## src/rtl/uart_time_cmd.sv

```systemverilog
// uart_time_cmd: parses "S<tens><units>\r" UART receive bytes into a digit-counter reload.
// Define UART_TIME_CMD_ECHO_EN to return an ack byte ('K' on load, 'E' on error) to the transmitter.
module uart_time_cmd #(
  parameter int unsigned TIMEOUT_CYCLES = 5000000,
  parameter int unsigned MAX_TENS       = 5
) (
  input  logic       clk,
  input  logic       resett,
  input  logic [7:0] rx_data,
  input  logic       rx_valid,
  output logic [3:0] reconfig_l,
  output logic [3:0] reconfig_m,
  output logic       reconfig_en,
  output logic       cmd_err,
  output logic [7:0] tx_data,
  output logic       tx_valid,
  input  logic       tx_ready
);

  localparam int unsigned      CNT_W         = $clog2(TIMEOUT_CYCLES + 1);
  localparam logic [CNT_W-1:0] CNT_MAX       = CNT_W'(TIMEOUT_CYCLES);
  localparam logic [CNT_W-1:0] CNT_LAST      = CNT_W'(TIMEOUT_CYCLES - 1);
  localparam logic [7:0]       TENS_MAX_CHAR = 8'(32'h30 + MAX_TENS);

  typedef enum logic [1:0] {
    IDLE,
    GOT_S,
    GOT_TENS,
    GOT_UNITS
  } state_e;

  state_e           state_q, state_d;
  logic [CNT_W-1:0] cnt_q, cnt_d;
  logic [3:0]       tens_q, tens_d;
  logic [3:0]       units_q, units_d;
  logic [3:0]       load_m_q, load_m_d;
  logic [3:0]       load_l_q, load_l_d;
  logic             load_en_q, load_en_d;
  logic             err_q, err_d;

  logic       is_s, is_digit, is_tens, is_cr;
  logic [3:0] digit;

  assign is_s     = (rx_data == 8'h53) || (rx_data == 8'h73);
  assign is_digit = (rx_data >= 8'h30) && (rx_data <= 8'h39);
  assign is_tens  = (rx_data >= 8'h30) && (rx_data <= TENS_MAX_CHAR);
  assign is_cr    = (rx_data == 8'h0D);
  // ASCII '0'..'9' carry their binary value in the low nibble.
  assign digit    = rx_data[3:0];

  always_comb begin
    // NOTE: every variable gets a default before any branch; a path that leaves one unassigned infers a latch.
    state_d   = state_q;
    cnt_d     = cnt_q;
    tens_d    = tens_q;
    units_d   = units_q;
    load_m_d  = load_m_q;
    load_l_d  = load_l_q;
    load_en_d = 1'b0;
    err_d     = 1'b0;

    if (state_q == IDLE) begin
      cnt_d = '0;
    end else if (cnt_q != CNT_MAX) begin
      cnt_d = cnt_q + 1'b1;
    end

    if (rx_valid) begin
      cnt_d = '0;
      if (is_s) begin
        state_d = GOT_S;
      end else begin
        unique case (state_q)
          IDLE: ;
          GOT_S: begin
            if (is_tens) begin
              tens_d  = digit;
              state_d = GOT_TENS;
            end else begin
              err_d   = 1'b1;
              state_d = IDLE;
            end
          end
          GOT_TENS: begin
            if (is_digit) begin
              units_d = digit;
              state_d = GOT_UNITS;
            end else begin
              err_d   = 1'b1;
              state_d = IDLE;
            end
          end
          GOT_UNITS: begin
            if (is_cr) begin
              load_m_d  = tens_q;
              load_l_d  = units_q;
              load_en_d = 1'b1;
            end else begin
              err_d = 1'b1;
            end
            state_d = IDLE;
          end
          default: state_d = IDLE;
        endcase
      end
    end else if ((state_q != IDLE) && (cnt_q == CNT_LAST)) begin
      // The limit is reached on this edge with no byte: abandon the frame.
      err_d   = 1'b1;
      state_d = IDLE;
    end
  end

  always_ff @(posedge clk or negedge resett) begin
    if (!resett) begin
      state_q   <= IDLE;
      cnt_q     <= '0;
      tens_q    <= '0;
      units_q   <= '0;
      load_m_q  <= '0;
      load_l_q  <= '0;
      load_en_q <= 1'b0;
      err_q     <= 1'b0;
    end else begin
      // NOTE: state registers use non-blocking assignment so every flop samples pre-edge values.
      state_q   <= state_d;
      cnt_q     <= cnt_d;
      tens_q    <= tens_d;
      units_q   <= units_d;
      load_m_q  <= load_m_d;
      load_l_q  <= load_l_d;
      load_en_q <= load_en_d;
      err_q     <= err_d;
    end
  end

  assign reconfig_m  = load_m_q;
  assign reconfig_l  = load_l_q;
  assign reconfig_en = load_en_q;
  assign cmd_err     = err_q;

`ifdef UART_TIME_CMD_ECHO_EN
  logic       tx_valid_q, tx_valid_d;
  logic [7:0] tx_data_q, tx_data_d;

  // The newest status always wins, even over a byte handed off on the same edge.
  always_comb begin
    tx_valid_d = tx_valid_q;
    tx_data_d  = tx_data_q;
    if (load_en_d) begin
      tx_valid_d = 1'b1;
      tx_data_d  = 8'h4B;
    end else if (err_d) begin
      tx_valid_d = 1'b1;
      tx_data_d  = 8'h45;
    end else if (tx_valid_q && tx_ready) begin
      tx_valid_d = 1'b0;
    end
  end

  always_ff @(posedge clk or negedge resett) begin
    if (!resett) begin
      tx_valid_q <= 1'b0;
      tx_data_q  <= 8'h00;
    end else begin
      tx_valid_q <= tx_valid_d;
      tx_data_q  <= tx_data_d;
    end
  end

  assign tx_valid = tx_valid_q;
  assign tx_data  = tx_data_q;
`else
  logic unused_tx_ready;
  assign unused_tx_ready = tx_ready;
  assign tx_valid        = 1'b0;
  assign tx_data         = 8'h00;
`endif

endmodule

```

## config.mk

```make
export PLATFORM = asap7
export DESIGN_NAME = uart_time_cmd
export DESIGN_NICKNAME = d
export VERILOG_FILES = /design/src/rtl/uart_time_cmd.sv
export SDC_FILE = /design/constraint.sdc
export NUM_CORES = 1
export LEC_CHECK = 0
export BUFFER_PORTS_ARGS = -buffer_cell BUFx4_ASAP7_75t_R
export CAP_MARGIN = 20
export CORE_MARGIN = 0.5
export CORE_UTILIZATION = 45
export CORNER = BC
export DETAILED_ROUTE_END_ITERATION = 10
export PLACE_DENSITY = 0.65
export REMOVE_ABC_BUFFERS = 1
export SYNTH_ARGS = -nofsm -noshare
export SYNTH_HDL_FRONTEND = slang
export SYNTH_SLANG_ARGS = --single-unit
```

## constraint.sdc

```tcl
# times in ps, capacitances in fF
create_clock -name clk -period 560 [get_ports clk]
set_input_delay 84 -clock clk [delete_from_list [all_inputs] [get_ports clk]]
set_output_delay 84 -clock clk [all_outputs]
set_load 3 [all_outputs]
```

After elaboration in Yosys (flattened, before gate mapping):

Cells that the tools add are included.

* word-level logic and storage cells: 54
* output and inout port bits: 19
* bits of input ports: 12
* bits in registers: 43

* reduce and logical (&&, ||, !) cells: 12
* $add $sub $neg: 1
* equal/unequal tests: 9
* bitwise operators: 1
* multiplexer cells: 20
* magnitude comparators: 3

Operators by type and width (count)
* 2-to-1 mux 23 bit: 3
* adder 23 x 1 -> 23 bit (second input constant): 1
* equality test 23 bit (second input constant): 1
* inequality test 23 bit (second input constant): 1
* equality test 8 x 7 -> 1 bit (second input constant): 2
* <= comparator 8 x 6 -> 1 bit (second input constant): 2
* AND reduction 4 bit: 3
* 2-to-1 mux 1 bit: 10
* 2-to-1 mux 2 bit: 5
* equality test 8 x 4 -> 1 bit (second input constant): 1
* greater-or-equal comparator 8 x 6 -> 1 bit (second input constant): 1
* one-hot mux 2 bit (3 select lines): 1
* inequality test 5 x 1 -> 1 bit (second input constant): 1
* equality test 2 bit (second input constant): 2
* nonzero test 2 bit: 2
* logical AND 1 bit: 3
* one-hot mux 1 bit (3 select lines): 1
* nonzero test 3 bit: 1
* equality test 2 x 1 -> 1 bit (second input constant): 1
* zero test 2 bit: 1
* AND reduction 2 bit: 1
* logical OR 1 bit: 1
* NOT 1 bit: 1

Logic depth before layout (Yosys ltp):

Gate-level depths: netlist of the first run.

* depth after elaboration: 6
* gate-level depth with buffers: 6
* gate-level depth less buffers: 5

Worst setup path after synthesis of the first run:

Ideal clock, no wire load.

* path kind: register to register
* start point: register cnt_q[0]
* end point: register cnt_q[19]
* path buffers: 0
* path slack: 324.9 ps
* stages on the path, launching flop included: 6
* required time: 545.4 ps
* setup time: 14.6 ps
* arrival time: 220.5 ps
* path through: DFFASRHQNx1 -> OR5x2 -> OR5x2 -> OR4x2 -> XOR2x2 -> AND2x2

* word-level cells in the longest chain between the ends: 4

RTL lines
* from (decl): RTL line 33 `logic [CNT_W-1:0] cnt_q, cnt_d;`
* from (signal assigned): RTL line 126 `cnt_q <= cnt_d;`
* adder 23 x 1 -> 23 bit: RTL line 65 `cnt_d = cnt_q + 1'b1;`
* 2-to-1 mux 23 bit: RTL line 64 `end else if (cnt_q != CNT_MAX) begin`
* 2-to-1 mux 23 bit: RTL line 62 `if (state_q == IDLE) begin`
* 2-to-1 mux 23 bit: RTL line 68 `if (rx_valid) begin`

Several ways; a longest one is shown, not always the timed one. The select of a mux whose other input is x is not followed.
A chain may end at the register's enable or synchronous reset.

Worst setup path in the final report of the first run:

Ends and elaborated chain as after synthesis.

==> results by group, run 1 <==
Clocking
  • Clock transition at the registers of the reported paths: 28 ps
  • Max clock buf depth: 2
  • Worst skew pair latency: 40 ps
  • CTS buffer count: 5
  • Root Driver: BUFx2
  • Cts hold-fix bufs: 0
  • CTS H-tree lvls: 2
  • Post-CTS resize count: 0
  • Setup Fix Bufs, Post-CTS: 0
  • CTS tree: done
  • CTS sink count: 43

Setup path
  • Critical R2R Launch: cnt_q[0]
  • Slowest stage delay, CP: 61 ps
  • Startpoint types: flop
  • CP Class: flop to flop
  • Slowest CP cell: DFFASRHQNx1
  • Critical path buffers and inverters: 0
  • CP arrival: 296 ps
  • CP endpoint kind: flop
  • Crit. Startpoint: cnt_q[0]
  • Crit-path cells: OR5x2 > OR5x2 > OR4x2 > XOR2x2 > AND2x2
  • Crit path max-delay family: simple AND/OR/NAND/NOR gates
  • Critical Path Fanout Max: 14
  • Most frequent CP cell: OR5x2
  • Worst Path Required: 587 ps

Timing
  • Max-slew violations: 0
  • Worst slew margin: 75.5%
  • Skew final: 3.73 ps
  • Tmin final: 269 ps
  • Final setup vio count: 0
  • Worst-Margin Slew: 78.5 ps
  • RSZ-0062 raised after global routing: false
  • Tcrit/Tclk final: 48.1%
  • Fmax: 3.71 GHz
  • Fin. Hold Viols: 0
  • Setup TNS: 0 ps
  • Worst hold margin: 40.8 ps

Global route
  • Largest net degree at the start of global routing: 44
  • First-pass GRT wire length: 860 um
  • Total Routing Usage GR: 7.31%
  • Number of global-route vias before repair: 1971
  • Grt ovf: 0

Routing
  • WL/cell: 1.42 um
  • DR iter-0 viols: 46
  • Total Routed Length: 503 um
  • Routed wl M4: 36 um
  • Via count: 2140
  • Vias per inst: 6.03
  • M2 WL: 198 um
  • M3 WL: 250 um
  • DRC Markers: 0
  • ANT nets after route: 0
  • Total iterations of the first detailed-routing run: 2
  • Top Layer Used: M5

Floorplan
  • DIE HEIGHT: 9.62 um
  • Row cnt: 31
  • # IOs: 31
  • Core Area: 71.4 um^2
  • Die ar.: 92.6 um^2
  • Initial core utilization: 46.8%
  • Die width: 9.62 um

Synth
  • Yosys warnings: 1
  • Compound-Gate Fraction of Synth Area: 12.5%
  • Post-Syn Area: 33.4 um^2
  • Async set-reset flop share out of synthesis: 100%
  • Simple-gate share of the synthesized area: 28.9%
  • Synth Instances: 231
  • Post-synthesis sequential area ratio: 48.7%
  • Top_reg_cell synth: DFFASRHQNx1
  • Top area cells in the synthesized netlist: DFFASRHQNx1, AND2x2, AND3x1
  • Syn_area_per_cell: 0.145 um^2
  • XOR/XNOR share of the synthesized area: 2.44%
  • Synth area leader: DFFASRHQNx1
  • Largest family of logic cells by synthesized area: simple AND/OR/NAND/NOR gates
  • Library cells used by synthesis: 35
  • Post-synth top area share: 48.7%
  • Adder-cell share of the synthesized area: 0%
  • #FFs+latches synth: 43

Worst hold path
  • Hold crit path type: flop to flop
  • Worst hold start: tens_q[0]

Run status
  • Status: finished, final reports clean

Place
  • Detailed placer's ending HPWL: 362 um
  • Port Buffer Count: 20
  • Final Wtd Congestion: 0.524
  • Placed cell count: 347

Cells and area
  • Number of antenna repair diodes: 0
  • Non-Filler Instances: 355
  • Nets: 304
  • Share of post-route cells with drive strength above 1: 25.9%
  • Filler cells: 390
  • Area growth syn-to-layout: 16.6%

Power
  • VDD IR max: 0.00148 V
  • Leakage Power: 19.3 nW
  • P per Cell Area: 4470 nW/um^2

Job
  • Max Cap Viol: 0
-- metrics by stage --
step	utilization (%)	setup WS [ps]	total power [mW]	cell area (um^2)
2_1_floorplan	-	309	0.103	34.4
3_3_place_gp	53.5	299	0.111	38.2
4_1_cts	54.6	293	0.176	39.0
3_5_place_dp	53.5	299	0.111	38.2
5_1_grt	54.6	286	0.180	39.0
6_report	54.6	291	0.174	39.0
-- placed cells by master (no fill, tap or decap), types with 9 or more instances in the layout --
cell type	instances
AND3x1	15
NAND2x1	14
OR3x1	10
TIEHIx1	43
INVx1	26
DFFASRHQNx1	43
AOI21x1	9
AND2x2	19
TIELOx1	9
BUFx4	20
NOR2x1	11
-- cells by family after synthesis --
group                  Yosys count
other                            2
XOR/XNOR                         5
buffers and inverters           42
AO/OA/AOI/OAI                   37
AND/OR/NAND/NOR                102
flip-flops                      43
-- flip-flops by register name (all words and copies together), names as in the netlist --
signal       flops
cnt_q           23
reconfig_m       4
tens_q           4
reconfig_en      1
reconfig_l       4
state_q          2
cmd_err          1
units_q          4
-- area by class of cell --
class | count | area, um^2 | area share [%]
flip-flops and latches | 43 | 16.3 | 41.8
multi-input cells | 144 | 14.6 | 37.5
tie cells | 52 | 2.27 | 5.83
repair buffers | 20 | 2.04 | 5.24
well taps | 62 | 1.81 | 4.64
inverters | 26 | 1.14 | 2.92
clock buffers | 8 | 0.787 | 2.02
-- power by group --
part           internal, mW  switching, mW  leakage (nW)  total (mW)
logic               0.00874         0.0150          14.0      0.0237
clock network        0.0304         0.0358         0.565      0.0661
registers            0.0812        0.00334          4.77      0.0845
-- layer usage --
metal / track usage (%) / up-vias
M7: 0 / -
M6: 0 / 0
M5: 2.33 / 0
M4: 2.10 / 24
M3: 14.1 / 93
M2: 17.5 / 1178
M1: - / 845
-- synth_stat cells (7+ instances only) --
library cell / n
AO21x1: 7
AOI21x1: 9
AND2x2: 19
AND3x1: 15
DFFASRHQNx1: 43
INVx1: 26
NAND2x1: 14
OAI21x1: 8
BUFx2: 14
NOR2x1: 11
OR3x1: 10
-- worst paths after layout --
path,endpoint,slack [ps],cells after the start
min in group asynchronous,cnt_q[11],52,1
max reg2reg,cnt_q[19],291,5
max in group asynchronous,tens_q[2],484,1
min,reconfig_m[0],41,1
max,cnt_q[19],291,5
min reg2reg,reconfig_m[0],41,1
Power figures use the tool's default switching activity.
==> run 2, diff against run 1 <==
Settings changed: ABC_AREA set to 1, PLACE_DENSITY 0.65 to 0.64.
Clock period 560 ps to 280 ps, I/O delays scaled along.
==> results by group, run 2 <==
Floorplan
  • Row cnt: 35 (was 31)
  • Die width: 10.5 um (was 9.62 um)
  • Die ar.: 111 um^2 (was 92.6 um^2)
  • Initial core utilization: 45.7% (was 46.8%)
  • Core Area: 89.3 um^2 (was 71.4 um^2)
  • # IOs: 31 (unchanged)
  • DIE HEIGHT: 10.5 um (was 9.62 um)

Clocking
  • CTS sink count: 43 (unchanged)
  • Setup Fix Bufs, Post-CTS: 0 (unchanged)
  • Max clock buf depth: 2 (unchanged)
  • Clock transition at the registers of the reported paths: 28 ps (about the same)
  • CTS tree: done (unchanged)
  • CTS buffer count: 5 (unchanged)
  • Worst skew pair latency: 40 ps (about the same)
  • CTS H-tree lvls: 2 (unchanged)
  • Cts hold-fix bufs: 0 (unchanged)
  • Post-CTS resize count: 0 (unchanged)
  • Root Driver: BUFx2 (unchanged)

Timing
  • Tcrit/Tclk final: 75.9% (was 48.1%)
  • RSZ-0062 raised after global routing: false (unchanged)
  • PnR worst setup slack: 67.4 ps (was 291 ps)
  • Max-slew violations: 0 (unchanged)
  • Skew final: 3.44 ps (was 3.73 ps)
  • Setup TNS: 0 ps (unchanged)
  • Tmin final: 213 ps (was 269 ps)
  • Fmax: 4.70 GHz (was 3.71 GHz)
  • Worst slew margin: 73.5% (was 75.5%)
  • Final setup vio count: 0 (unchanged)
  • Worst-Margin Slew: 84.7 ps (was 78.5 ps)
  • Fin. Hold Viols: 0 (unchanged)

Cells and area
  • Area growth syn-to-layout: 13.5% (was 16.6%)
  • Commonest non-fill, non-tap cells in the layout: NAND2x1, DFFASRHQNx1, TIEHIx1 (was DFFASRHQNx1, TIEHIx1, INVx1)
  • Largest Register: cnt_q (unchanged)
  • Core Util, Final: 51.9% (was 54.6%)
  • Share of post-route cells with drive strength above 1: 22.1% (was 25.9%)
  • Filler cells: 505 (was 390)
  • Post-Layout Inst Area: 46.3 um^2 (was 39.0 um^2)
  • Number of antenna repair diodes: 0 (unchanged)
  • Non-Filler Instances: 427 (was 355)
  • Nets: 369 (was 304)
  • Max reg flops: 23 (unchanged)

Setup path
  • CP arrival: 240 ps (was 296 ps)
  • Startpoint types: flop (unchanged)
  • Worst Path Required: 307 ps (was 587 ps)
  • CP Class: flop to flop (unchanged)
  • CP endpoint kind: flop (unchanged)
  • Critical Path Fanout Max: 9 (was 14)

Synth
  • Library cells used by synthesis: 36 (was 35)
  • Synth Instances: 295 (was 231)
  • Top_reg_cell synth: DFFASRHQNx1 (unchanged)
  • Syn_area_per_cell: 0.138 um^2 (was 0.145 um^2)
  • Post-synthesis sequential area ratio: 39.9% (was 48.7%)
  • Top area cells in the synthesized netlist: DFFASRHQNx1, NAND2x1, NOR2x1 (was DFFASRHQNx1, AND2x2, AND3x1)
  • Post-Syn Area: 40.8 um^2 (was 33.4 um^2)
  • #FFs+latches synth: 43 (unchanged)
  • Synth area leader: DFFASRHQNx1 (unchanged)
  • Yosys warnings: 1 (unchanged)
  • Async set-reset flop share out of synthesis: 100% (unchanged)
  • Post-synth top area share: 39.9% (was 48.7%)
  • Synth cell count leaders: DFFASRHQNx1, NAND2x1, INVx1 (was DFFASRHQNx1, INVx1, AND2x2)

Power
  • P per Cell Area: 7700 nW/um^2 (was 4470 nW/um^2)
  • Leakage Power: 22.1 nW (was 19.3 nW)
  • VDD IR max: 0.00192 V (was 0.00148 V)

Place
  • Pre-CTS setup slack: 69.8 ps (was 299 ps)
  • Placed cell areas: 45.6 um^2 (was 38.2 um^2)
  • Placed cell count: 420 (was 347)
  • Detailed placer's ending HPWL: 470 um (was 362 um)
  • Final Wtd Congestion: 0.559 (was 0.524)
  • Port Buffer Count: 20 (unchanged)

Global route
  • Total Routing Usage GR: 7.07% (was 7.31%)
  • Number of global-route vias before repair: 2292 (was 1971)
  • First-pass GRT wire length: 1020 um (was 860 um)
  • Largest net degree at the start of global routing: 44 (unchanged)
  • Grt ovf: 0 (unchanged)

Job
  • Max Cap Viol: 0 (unchanged)

Routing
  • Vias per inst: 5.72 (was 6.03)
  • Total iterations of the first detailed-routing run: 4 (was 2)
  • DRC Markers: 0 (unchanged)
  • WL/cell: 1.41 um (was 1.42 um)
  • ANT nets after route: 0 (unchanged)
  • DR iter-0 viols: 32 (was 46)
  • Via count: 2443 (was 2140)
  • Total Routed Length: 600 um (was 503 um)

Run status
  • Status: finished, final reports clean (unchanged)

Worst hold path
  • Hold crit path type: primary input to async pin (was flop to flop)
-- run 2: changes by cell type in the layout (fill, tap and decap cells not counted), moves of 10 or more --
cell	change
NOR2x1	+20
NAND2x1	+29
NOR2x2	+11
OR3x1	-10
INVx1	+14
-- run 2: report_power, final --
part           switching (mW)  internal [mW]
logic                  0.0483         0.0200
clock network          0.0730         0.0645
registers             0.00839          0.143
total                   0.130          0.227
-- run 2: layout make-up --
cell class              instances  area (um^2)  area share [%]
flip-flops and latches         43         16.3            35.2
clock buffers                   7        0.773            1.67
inverters                      45         2.10            4.53
repair buffers                 21         2.13            4.59
well taps                      70         2.04            4.41
tie cells                      52         2.27            4.91
multi-input cells             189         20.7            44.7
-- run 2: final timing paths --
kind                            start            end  slack, ps  cells past startpoint
max in group asynchronous      resett       cnt_q[2]        244                      1
hold / removal                 resett  reconfig_m[1]         11                      1
hold reg to reg            units_q[2]     units_q[2]         40                      1
setup reg to reg           state_q[0]      cnt_q[19]         67                      4
min in group clk           rx_data[1]     units_q[1]         22                      3
setup / recovery           state_q[0]      cnt_q[19]         67                      4
-- run 2: cell families after synthesis --
logic type | after synthesis | synth area share, %
buffers and inverters | 61 | 9.14
other | 2 | 0.214
XOR/XNOR | 3 | 1.21
AND/OR/NAND/NOR | 140 | 37.2
flip-flops | 43 | 39.9
AO/OA/AOI/OAI | 46 | 12.4
-- run 2: stage by stage --
stage | hold WS (ps) | power [mW]
global route | 8.82 | 0.371
finish | 10.7 | 0.357
global placement | 39.2 | 0.224
detailed placement | 39.6 | 0.224
CTS | 11.3 | 0.361
floorplan | 25.1 | 0.205
-- run 2: layer usage --
metal / wire length [um] / track usage, % / vias up
M1: - / - / 972
M2: 264 / 17.9 / 1357
M3: 288 / 13.2 / 82
M4: 29 / 1.77 / 32
M5: 17 / 1.98 / 0
M6: 0 / 0 / 0
M7: 0 / 0 / -
-- run 2: critical path, stage by stage (launching register included) --
cell and delay, ps:
DFFASRHQNx1 69, AOI21x1 46, INVx1 46, AO21x1 29, NOR2x2 8
==> run 3, diff against run 2 <==
Clock period 280 ps to 210 ps, I/O delays scaled along.
==> results by group, run 3 (same netlist as run 2, synthesis figures left out) <==
Run status
  • Status: finished with violations (was finished, final reports clean)
  • Failing checks: negative hold slack

Setup path
  • Reg2Reg Setup Slack: 12 ps (was 67 ps)
  • Slowest stage delay, CP: 69 ps (about the same)
  • CP Class: flop to flop (unchanged)
  • Startpoint types: flop (unchanged)
  • Worst Path Required: 238 ps (was 307 ps)
  • Critical R2R Launch: state_q[0] (unchanged)
  • CP endpoint kind: flop (unchanged)
  • Slowest CP cell: DFFASRHQNx1 (unchanged)
  • Worst Reg-to-Reg Cells: 4 (unchanged)
  • Worst R2R End: cnt_q[19] (unchanged)
  • Critical Path Fanout Max: 8 (was 9)
  • CP arrival: 226 ps (was 240 ps)
  • Crit-path cells: AOI21x1 > INVx1 > AO21x1 > NOR2x2 (unchanged)

Clocking
  • CTS sink count: 43 (unchanged)
  • Root Driver: BUFx2 (unchanged)
  • Clock transition at the registers of the reported paths: 28 ps (about the same)
  • CTS H-tree lvls: 2 (unchanged)
  • CTS tree: done (unchanged)
  • Worst skew pair latency: 41 ps (was 40 ps)
  • Cts hold-fix bufs: 0 (unchanged)
  • Post-CTS resize count: 0 (unchanged)
  • Setup Fix Bufs, Post-CTS: 0 (unchanged)
  • CTS buffer count: 5 (unchanged)
  • Max clock buf depth: 2 (unchanged)

Floorplan
  • Die width: 10.5 um (unchanged)
  • Initial core utilization: 45.7% (unchanged)
  • Core Area: 89.3 um^2 (unchanged)
  • Row cnt: 35 (unchanged)
  • # IOs: 31 (unchanged)
  • Die ar.: 111 um^2 (unchanged)
  • DIE HEIGHT: 10.5 um (unchanged)

Timing
  • Max-slew violations: 0 (unchanged)
  • Worst-Margin Slew: 86.1 ps (was 84.7 ps)
  • Fin. Hold Viols: 2 (was 0)
  • RSZ-0062 raised after global routing: false (unchanged)
  • Final setup vio count: 0 (unchanged)
  • Worst slew margin: 73.1% (was 73.5%)
  • PnR worst setup slack: 12.1 ps (was 67.4 ps)
  • Tcrit/Tclk final: 94.2% (was 75.9%)
  • Fmax: 5.05 GHz (was 4.70 GHz)
  • Worst hold margin: -0.286 ps (was 10.7 ps)
  • Skew final: 4.29 ps (was 3.44 ps)
  • Tmin final: 198 ps (was 213 ps)

Cells and area
  • Area growth syn-to-layout: 14.5% (was 13.5%)
  • Number of antenna repair diodes: 0 (unchanged)
  • Post-Layout Inst Area: 46.8 um^2 (was 46.3 um^2)
  • Nets: 373 (was 369)
  • Commonest non-fill, non-tap cells in the layout: NAND2x1, DFFASRHQNx1, TIEHIx1 (unchanged)
  • Max reg flops: 23 (unchanged)
  • Filler cells: 519 (was 505)
  • Largest Register: cnt_q (unchanged)
  • Share of post-route cells with drive strength above 1: 23.2% (was 22.1%)

Power
  • P per Cell Area: 10300 nW/um^2 (was 7700 nW/um^2)
  • VDD IR max: 0.00336 V (was 0.00192 V)
  • Leakage Power: 22.8 nW (was 22.1 nW)

Routing
  • WL/cell: 1.35 um (was 1.41 um)
  • Total Routed Length: 585 um (was 600 um)
  • DRC Markers: 0 (unchanged)
  • Vias per inst: 5.66 (was 5.72)
  • ANT nets after route: 0 (unchanged)
  • DR iter-0 viols: 23 (was 32)
  • Total iterations of the first detailed-routing run: 2 (was 4)
  • Via count: 2443 (unchanged)

Global route
  • Grt ovf: 0 (unchanged)
  • Largest net degree at the start of global routing: 44 (unchanged)
  • First-pass GRT wire length: 1040 um (was 1020 um)
  • Total Routing Usage GR: 7.17% (was 7.07%)
  • Number of global-route vias before repair: 2376 (was 2292)

Place
  • Placed cell areas: 45.9 um^2 (was 45.6 um^2)
  • Detailed placer's ending HPWL: 472 um (was 470 um)
  • Pre-CTS setup slack: 15.3 ps (was 69.8 ps)
  • Port Buffer Count: 20 (unchanged)
  • Final Wtd Congestion: 0.534 (was 0.559)

Job
  • Max Cap Viol: 0 (unchanged)

Worst hold path
  • Hold crit path type: primary input to async pin (unchanged)
run 3: changes by cell type in the layout (fill, tap and decap cells not counted), sizes merged:
cell and delta:
BUF +4, INV +1
run 3: routing by layer:
metal | routed length, um | global-route usage, % | up-vias | part of all wire [%]
M3 | 287 | 14.0 | 80 | 49
M2 | 251 | 17.6 | 1352 | 43
M6 | 0 | 0 | 0 | 0
M1 | - | - | 981 | -
M5 | 16 | 1.79 | 0 | 2.7
M4 | 30 | 1.73 | 30 | 5.1
M7 | 0 | 0 | - | 0
run 3: layout make-up:
type | instances | area [um^2] | share of cell area (%)
clock inverters | 1 | 0.0729 | 0.156
repair buffers | 25 | 2.48 | 5.30
flip-flops and latches | 43 | 16.3 | 34.9
multi-input cells | 189 | 20.7 | 44.3
inverters | 45 | 2.10 | 4.49
tie cells | 52 | 2.27 | 4.86
well taps | 70 | 2.04 | 4.37
clock buffers | 7 | 0.773 | 1.65
run 3: worst max-delay path by stage:
stage                            to  slack [ps]       start  cells past startpoint
after floorplan           cnt_q[19]          -5  state_q[0]                      4
after global placement    cnt_q[19]          16  state_q[0]                      4
after detailed placement  cnt_q[19]          15  state_q[0]                      4
after CTS                 cnt_q[19]          11  state_q[0]                      4
after global routing      cnt_q[19]           3  state_q[0]                      4
final                     cnt_q[19]          12  state_q[0]                      4
run 3: report_power, final:
part | leakage (nW) | switching (mW) | internal (mW) | total, mW
clock | 0.647 | 0.102 | 0.0888 | 0.191
combinational | 17.7 | 0.0652 | 0.0268 | 0.0920
sequential | 4.43 | 0.0104 | 0.190 | 0.201
total | 22.8 | 0.178 | 0.306 | 0.484
run 3: worst max-delay path, delay by kind of cell, from the launching register on:
family	cells	cell delay, ps
flops	1	69
simple gates	1	8
compound gates	2	66
buf+inv	1	41
run 3: per-stage QoR:
stage	util (%)	setup TNS [ps]	power [mW]	hold WS, ps	cells
finish	52.4	0	0.484	-0.286	432
global route	52.4	0	0.501	1.38	432
CTS	52.4	0	0.489	2.22	432
detailed placement	51.4	0	0.299	39.6	424
global placement	51.4	0	0.299	39.2	424
floorplan	-	-6.63	0.274	14.6	329
